--- src/rtl/banco_registros_pkg.sv ---
// Shared constants for the integer register file and its debug scanner.
// Instruction field positions let the decoder and the file agree on operand slicing.
package banco_registros_pkg;

  localparam int REG_ADDR_W = 5;
  localparam int XLEN       = 32;
  localparam int DIV_W      = 8;

  localparam int RS1_LSB = 15;
  localparam int RS2_LSB = 20;
  localparam int RD_LSB  = 7;

  typedef logic [REG_ADDR_W-1:0] reg_addr_t;

  localparam reg_addr_t ZERO_REG = '0;

  function automatic reg_addr_t field_at(input logic [XLEN-1:0] instr, input int lsb);
    return instr[lsb +: REG_ADDR_W];
  endfunction

endpackage

--- src/rtl/banco_registros_dbg_scan.sv ---
// Debug index (manual select or timed auto-scan) plus the registered
// address/data pair that drives the 7-segment displays.
module banco_registros_dbg_scan
  import banco_registros_pkg::*;
#(
  parameter int NREG     = 32,
  parameter int W        = 32,
  parameter int SCAN_DIV = 4
) (
  input  logic                  clk_w,
  input  logic                  rst_ni,
  input  logic                  scan_en_i,
  input  logic [REG_ADDR_W-1:0] dbg_sel_i,
  input  logic [W-1:0]          regs_i [NREG],
  output logic [REG_ADDR_W-1:0] dbg_addr_o,
  output logic [W-1:0]          dbg_data_o
);

  if (SCAN_DIV < 1 || SCAN_DIV > 255) begin : g_bad_scan_div
    $error("SCAN_DIV must lie in 1..255");
  end

  localparam logic [DIV_W-1:0]      DIV_LAST = DIV_W'(SCAN_DIV - 1);
  localparam logic [REG_ADDR_W-1:0] IDX_LAST = REG_ADDR_W'(NREG - 1);

  logic [DIV_W-1:0]      div_p0;
  logic [REG_ADDR_W-1:0] idx_p0;

  function automatic logic [REG_ADDR_W-1:0] next_idx(input logic [REG_ADDR_W-1:0] i);
    return (i == IDX_LAST) ? '0 : i + 1'b1;
  endfunction

  // Stage p0: scan divider and displayed-register index
  always_ff @(posedge clk_w or negedge rst_ni) begin
    if (!rst_ni) begin
      div_p0 <= '0;
      idx_p0 <= '0;
    end else if (!scan_en_i) begin
      div_p0 <= '0;
      idx_p0 <= dbg_sel_i;
    end else if (div_p0 == DIV_LAST) begin
      div_p0 <= '0;
      idx_p0 <= next_idx(idx_p0);
    end else begin
      div_p0 <= div_p0 + 1'b1;
    end
  end

  // Stage p1: address and contents captured together so the pair never tears
  always_ff @(posedge clk_w or negedge rst_ni) begin
    if (!rst_ni) begin
      dbg_addr_o <= '0;
      dbg_data_o <= '0;
    end else begin
      dbg_addr_o <= idx_p0;
      dbg_data_o <= regs_i[idx_p0];
    end
  end

endmodule

--- src/rtl/banco_registros.sv ---
// 32x32 integer register file: two combinational read ports, one write port,
// and a registered debug view of the contents.
module banco_registros
  import banco_registros_pkg::*;
#(
  parameter int NREG     = 32,
  parameter int W        = 32,
  parameter int SCAN_DIV = 4
) (
  input  logic                  clk_w,
  input  logic                  rst_ni,
  input  logic [REG_ADDR_W-1:0] rs1_i,
  input  logic [REG_ADDR_W-1:0] rs2_i,
  input  logic [REG_ADDR_W-1:0] rd_i,
  input  logic                  regwrite_i,
  input  logic [W-1:0]          wdata_i,
  output logic [W-1:0]          rs1_data_o,
  output logic [W-1:0]          rs2_data_o,
  input  logic                  scan_en_i,
  input  logic [REG_ADDR_W-1:0] dbg_sel_i,
  output logic [REG_ADDR_W-1:0] dbg_addr_o,
  output logic [W-1:0]          dbg_data_o
);

  logic [W-1:0] regs [NREG];

  // Write port: x0 is never written, so its reset value of 0 is permanent
  always_ff @(posedge clk_w or negedge rst_ni) begin
    if (!rst_ni) begin
      regs <= '{default: '0};
    end else if (regwrite_i && (rd_i != ZERO_REG)) begin
      regs[rd_i] <= wdata_i;
    end
  end

  // No write bypass: forwarding wdata here would close a loop through the ALU
  assign rs1_data_o = (rs1_i == ZERO_REG) ? '0 : regs[rs1_i];
  assign rs2_data_o = (rs2_i == ZERO_REG) ? '0 : regs[rs2_i];

  banco_registros_dbg_scan #(
    .NREG     (NREG),
    .W        (W),
    .SCAN_DIV (SCAN_DIV)
  ) u_dbg_scan (
    .clk_w      (clk_w),
    .rst_ni     (rst_ni),
    .scan_en_i  (scan_en_i),
    .dbg_sel_i  (dbg_sel_i),
    .regs_i     (regs),
    .dbg_addr_o (dbg_addr_o),
    .dbg_data_o (dbg_data_o)
  );

endmodule

--- config.mk ---
export PLATFORM = asap7
export DESIGN_NAME = banco_registros
export DESIGN_NICKNAME = d
export VERILOG_FILES = /design/src/rtl/banco_registros_pkg.sv /design/src/rtl/banco_registros_dbg_scan.sv /design/src/rtl/banco_registros.sv
export SDC_FILE = /design/constraint.sdc
export NUM_CORES = 2
export LEC_CHECK = 0
export BUFFER_PORTS_ARGS = -buffer_cell BUFx2_ASAP7_75t_R
export CAP_MARGIN = 25
export CELL_PAD_IN_SITES_DETAIL_PLACEMENT = 0
export CELL_PAD_IN_SITES_GLOBAL_PLACEMENT = 1
export CORE_AREA = 1 1 49.1 49.3
export CORNER = TC
export DETAILED_ROUTE_END_ITERATION = 8
export DIE_AREA = 0 0 50.1 50.3
export GPL_TIMING_DRIVEN = 0
export PLACE_DENSITY_LB_ADDON = 0.15
export SYNTH_ARGS = -nofsm -noshare
export SYNTH_HDL_FRONTEND = slang
export SYNTH_SLANG_ARGS = --single-unit
--- constraint.sdc ---
# times in ps, capacitances in fF
create_clock -name clk_w -period 950 [get_ports clk_w]
set_clock_uncertainty 10 [all_clocks]
set_input_delay 237.5 -clock clk_w [delete_from_list [all_inputs] [get_ports clk_w]]
set_output_delay 237.5 -clock clk_w [all_outputs]
set_load 2 [all_outputs]
-- Yosys cells after proc, flatten, opt, wreduce, memory -nomap -nowiden
Cells that the tools add are included.
- register bits after elaboration: 1074
- latch bits: 0
- memory bits (writable): 0
- bits in read-only memories: 0
- output and inout port bits: 101
- logic and storage cells: 74
- memories: 0
- $add $sub $neg: 2
- multiply operators: 0
- divide/modulo/power cells: 0
- $lt $le $gt $ge: 5
- eq/ne operators: 3
- shift-type cells: 0
- mux-type cells: 19
- bitwise operators: 4
- reduce and logical (&&, ||, !) cells: 5
- operators by type and width (kind ; count):
    bitwise mux 1024 bit ; 1
    binary-select mux 32 bit (select 5 bit) ; 3
    two-way mux 32 bit ; 9
    demux 32 bit (select 5 bit) ; 1
    greater-or-equal comparator 6 bit (second input constant) ; 4
    inverter 5 -> 6 bit ; 4
    two-way mux 8 bit ; 2
    two-way mux 5 bit ; 3
    zero test 5 bit ; 2
    adder 8 x 1 -> 8 bit (second input constant) ; 1
    == test 8 x 2 -> 1 bit (second input constant) ; 1
    less-than comparator 6 x 1 -> 1 bit (second input constant) ; 1
    adder 5 x 1 -> 5 bit (second input constant) ; 1
    == test 5 bit (second input constant) ; 1
    nonzero test 5 bit ; 1
    logical AND 1 bit ; 2
    != test 2 x 1 -> 1 bit (second input constant) ; 1

-- Depth between registers and ports, before layout
- depth in word-level cells: 6
- depth in mapped cells: 9
- gate-level depth less buffers: 5

-- By module
A second synthesis with hierarchy kept.
- cells, all modules: 9445
- area, all modules: 1132.006 um^2
- modules (own cells, without submodules) (module ; instances ; cells an instance ; area an instance (um^2)):
    banco_registros ; 1 ; 7445 ; 925.028
    banco_registros_dbg_scan ; 1 ; 2000 ; 206.978

-- Worst setup path after synthesis
Ideal clock, no wire load.
- path kind: input -> output
- start point: input rs1_i[2]
- end point: output rs1_data_o[11]
- data arrival time: 453.9 ps
- required time: 702.5 ps
- path slack: 248.6 ps
- cell stages on the path: 7
- buffers on the path: 2
- path through: BUFx2 INVx2 AND2x2 BUFx2 AOI22x1 OA211x2 OR3x1
- cells in the longest elaborated chain, start to end: 5
- elaborated cells on any way between the ends: 6
- RTL lines (element ; line ; source):
    from (decl) ; banco_registros.sv:12 ; input logic [REG_ADDR_W-1:0] rs1_i,
    inverter 5 -> 6 bit (implied by the code) ; banco_registros.sv:37 ; assign rs1_data_o = (rs1_i == ZERO_REG) ? '0 : regs[rs1_i];
    binary-select mux 32 bit (select 5 bit) ; banco_registros.sv:37 ;
    two-way mux 32 bit (implied by the code) (2 in a row) ; banco_registros.sv:37 ;
    two-way mux 32 bit * ; banco_registros.sv:37 ;
    to (decl) ; banco_registros.sv:17 ; output logic [W-1:0] rs1_data_o,
Mark *: on every way between the ends. The rest lies on a longest branch, timed or not. The select of a mux whose other input is x is not followed.

-- Worst setup path after layout
- start point: input rs2_i[0]
- end point: output rs2_data_o[17]
- cells in the longest elaborated chain, start to end: 5
- elaborated cells on any way between the ends: 6
- RTL lines (element ; line ; source):
    from (decl) ; banco_registros.sv:13 ; input logic [REG_ADDR_W-1:0] rs2_i,
    inverter 5 -> 6 bit (implied by the code) ; banco_registros.sv:38 ; assign rs2_data_o = (rs2_i == ZERO_REG) ? '0 : regs[rs2_i];
    binary-select mux 32 bit (select 5 bit) ; banco_registros.sv:38 ;
    two-way mux 32 bit (implied by the code) (2 in a row) ; banco_registros.sv:38 ;
    two-way mux 32 bit * ; banco_registros.sv:38 ;
    to (decl) ; banco_registros.sv:18 ; output logic [W-1:0] rs2_data_o,
Marked as above.

==> flow_metrics.py <==
metrics = {
    "placed_design": {
        "io_buffers": 150,
        "hpwl_um": 46700,
        "place_congestion": 0.823,
        "dp_slack_ps": 70.1,
        "placedCellCount": 10499,
    },
    "worst_setup_path": {
        "r2r-start": "u_dbg_scan.idx_p0[1]",
        "cp.required_ps": 703,
        "crit_slowest_cell": "BUFx2",
        "crit_top_cell": "BUFx2",
        "worstSetupPathType": "primary input to output pin",
        "critPathMaxStageDelay_ps": 73,
        "worstPathCellList": "BUFx2 > INVx1 > BUFx2 > BUFx2 > AO21x1 > AOI211x1 > OR4x1 > AO31x2 > BUFx2",
        "cp.arrival_ps": 665,
        "critPathLaunchType": "primary input",
        "cp-end-kind": "output pin",
        "cp_max_fo": 10,
        "crit_path_start": "rs2_i[0]",
        "ff2ff_path_depth": 6,
    },
    "global_routing": {
        "grt_first_pass_wirelength_um": 75200,
        "grt_overflow_total": 0,
        "grt_util_all_layers": 0.273,
        "grt_max_degree": 100,
        "first_global_vias": 84577,
    },
    "final_layout": {
        "layout_commonest_cell": "AO21x1",
        "synthToLayoutAreaGrowth_pct": 10.1,
        "drive_gt1_frac": 0.288,
        "final_cell_mix": "AO21x1 (1430), OA211x2 (1067), DFFASRHQNx1 (1042), TIEHIx1 (1042), NAND2x1 (1000)",
        "fin_cells": 10614,
        "diodes": 0,
        "fill_cells": 12830,
        "fin_util": 0.526,
        "nets": 10172,
    },
    "die": {
        "start_util": 0.477,
        "io_pins": 157,
        "coreArea_sq_um": 2310,
        "die_w_um": 50.1,
        "dieArea_sq_um": 2520,
        "row_count": 178,
        "fp.dieH_um": 50.3,
    },
    "drt": {
        "wl_per_cell_um": 5.70,
        "drcViolationCount": 0,
        "drt_wl_total_um": 60500,
        "viasPerCell": 10.4,
        "vias": 110856,
        "ant_nets": 0,
        "first_iter_violations": 4377,
        "dr.pass1.iters": 6,
    },
    "clock_tree": {
        "clock-sinks": 1042,
        "cts-root-buf": "BUFx16f",
        "ctsHoldBuffers": 0,
        "cts_max_level": 2,
        "cts.clk_slew.worst_paths_ps": 17,
        "cts_setup_buffers": 0,
        "clk_latency_ps": 115,
        "cts_buffer_depth": 3,
        "cts_resized": 0,
        "numCtsBuffers": 61,
        "cts_tree": "built",
    },
    "timing": {
        "relSlewSlack": 0.0594,
        "slew_viol_final": 0,
        "timing.hold.ws_ps": 65.9,
        "setup_violations": 0,
        "rsz0062_at_grt": "false",
        "post-route-period-util": 0.960,
        "fin_ws_ps": 37.6,
        "fmax_ghz": 1.10,
        "hold_viol": 0,
        "min_period_ps": 912,
        "tightest_slew_ps": 301,
    },
    "yosys": {
        "yosys_warnings": 1,
        "ys_seq_area_frac": 0.358,
        "avgSynthCellArea_sq_um": 0.125,
        "synthCells": 8849,
        "ys_types": 39,
        "netlist_area_sq_um": 1100,
        "ys.flop_type": "DFFASRHQNx1",
        "async_flop_share": 1.00,
        "synth-seq-cells": 1042,
    },
    "job": {
        "cap_violations": 0,
    },
    "power": {
        "powerDensity_nw_per_um2": 4390,
        "ir_drop_mv": 3.45,
        "total_power_mw": 5.33,
        "p_leak_nw": 811,
    },
    "run_status": {
        "status": "completed",
    },
    "hold_path": {
        "min_path_type": "flop to flop",
        "min_from": "u_dbg_scan.div_p0[3]",
        "holdPathStages": 2,
    },
}
worst max-delay path: cells and delay by family:
family          cells  cell delay (ps)
simple gates        1               51
buf+inv             5              251
compound gates      3               94
state kept, by name (all words and copies together), names as in the netlist:
| signal | flops |
|---|---|
| u_dbg_scan.dbg_data_o | 32 |
| regs | 992 |
| u_dbg_scan.div_p0 | 8 |
| u_dbg_scan.idx_p0 | 5 |
| u_dbg_scan.dbg_addr_o | 5 |
cells in the mapped netlist (3+ instances only):
cell	instances	area share
BUFx4f	12	0.0013
XNOR2x2	3	0.00044
OR2x2	51	0.0040
BUFx3	62	0.0049
AND2x2	371	0.029
AND4x1	13	0.0012
AO32x1	30	0.0032
NAND2x1	1000	0.079
OR3x1	367	0.029
AND3x1	194	0.015
OR4x1	59	0.0055
OA21x2	99	0.0092
AO33x2	31	0.0041
NOR2x1	971	0.077
BUFx6f	12	0.0016
AOI21x1	8	0.00085
OA31x2	16	0.0032
OA221x2	17	0.0036
AO221x1	132	0.017
BUFx2	835	0.055
AOI211x1	31	0.0049
OAI21x1	74	0.0078
AOI221x1	59	0.011
AO31x2	26	0.0055
DFFASRHQNx1	1042	0.36
OA211x2	1067	0.11
INVx1	758	0.030
AO21x1	1430	0.11
OA22x2	32	0.0042
OA33x2	6	0.00079
AOI22x1	30	0.0040
cell families (layout without fill, tap and decap cells):
group	Yosys count	count (layout)	share of synthesized area
xor gates and xnor gates	5	5	0.000727
AOI/OAI and AO/OA	3088	3088	0.306
other	1	1042	0.0000397
and+or+nand+nor	3029	3029	0.241
DFF	1042	1042	0.358
buffers and inverters	1684	1962	0.0937
per-layer routing:
layer  GRT usage  vias up  wire (um)
M7       0.00104        -         32
M2         0.499    59031      14800
M3         0.496    15637      25600
M5         0.137      502       5390
M4         0.230     3671      13900
M6       0.00529       22        661
M1             -    31993          -
where the power goes:
group / leakage (nW) / internal [mW] / switching [mW]
clock network: 53.0 / 0.730 / 0.543
registers: 189 / 1.57 / 0.482
logic: 568 / 0.954 / 1.05
worst paths after layout:
check                                            end  slack [ps]
max                                   rs2_data_o[17]          38
min                             u_dbg_scan.div_p0[3]          66
max reg2reg                u_dbg_scan.dbg_data_o[14]         475
min reg2reg                     u_dbg_scan.div_p0[3]          66
max in group asynchronous                  regs[643]         393
min in group asynchronous                  regs[183]         138
layout make-up:
class	count	area (sq um)	share of cell area
multi-input combinational	6122	604	0.498
sequential	1042	395	0.325
buffer	924	70.1	0.0577
tie	1042	45.6	0.0375
inverter	760	33.3	0.0274
clock buffer	81	30.0	0.0247
timing repair buffer	163	16.7	0.0138
tap	446	13.0	0.0107
clock inverter	34	5.90	0.00486
per-stage QoR:
step / cell area, sq um / TNS, ps
2_1_floorplan: 1150 / 0
3_3_place_gp: 1170 / -1304390
3_5_place_dp: 1180 / 0
4_1_cts: 1210 / 0
5_1_grt: 1210 / 0
6_report: 1210 / 0
Note: power is estimated with default switching activity, not from simulation.
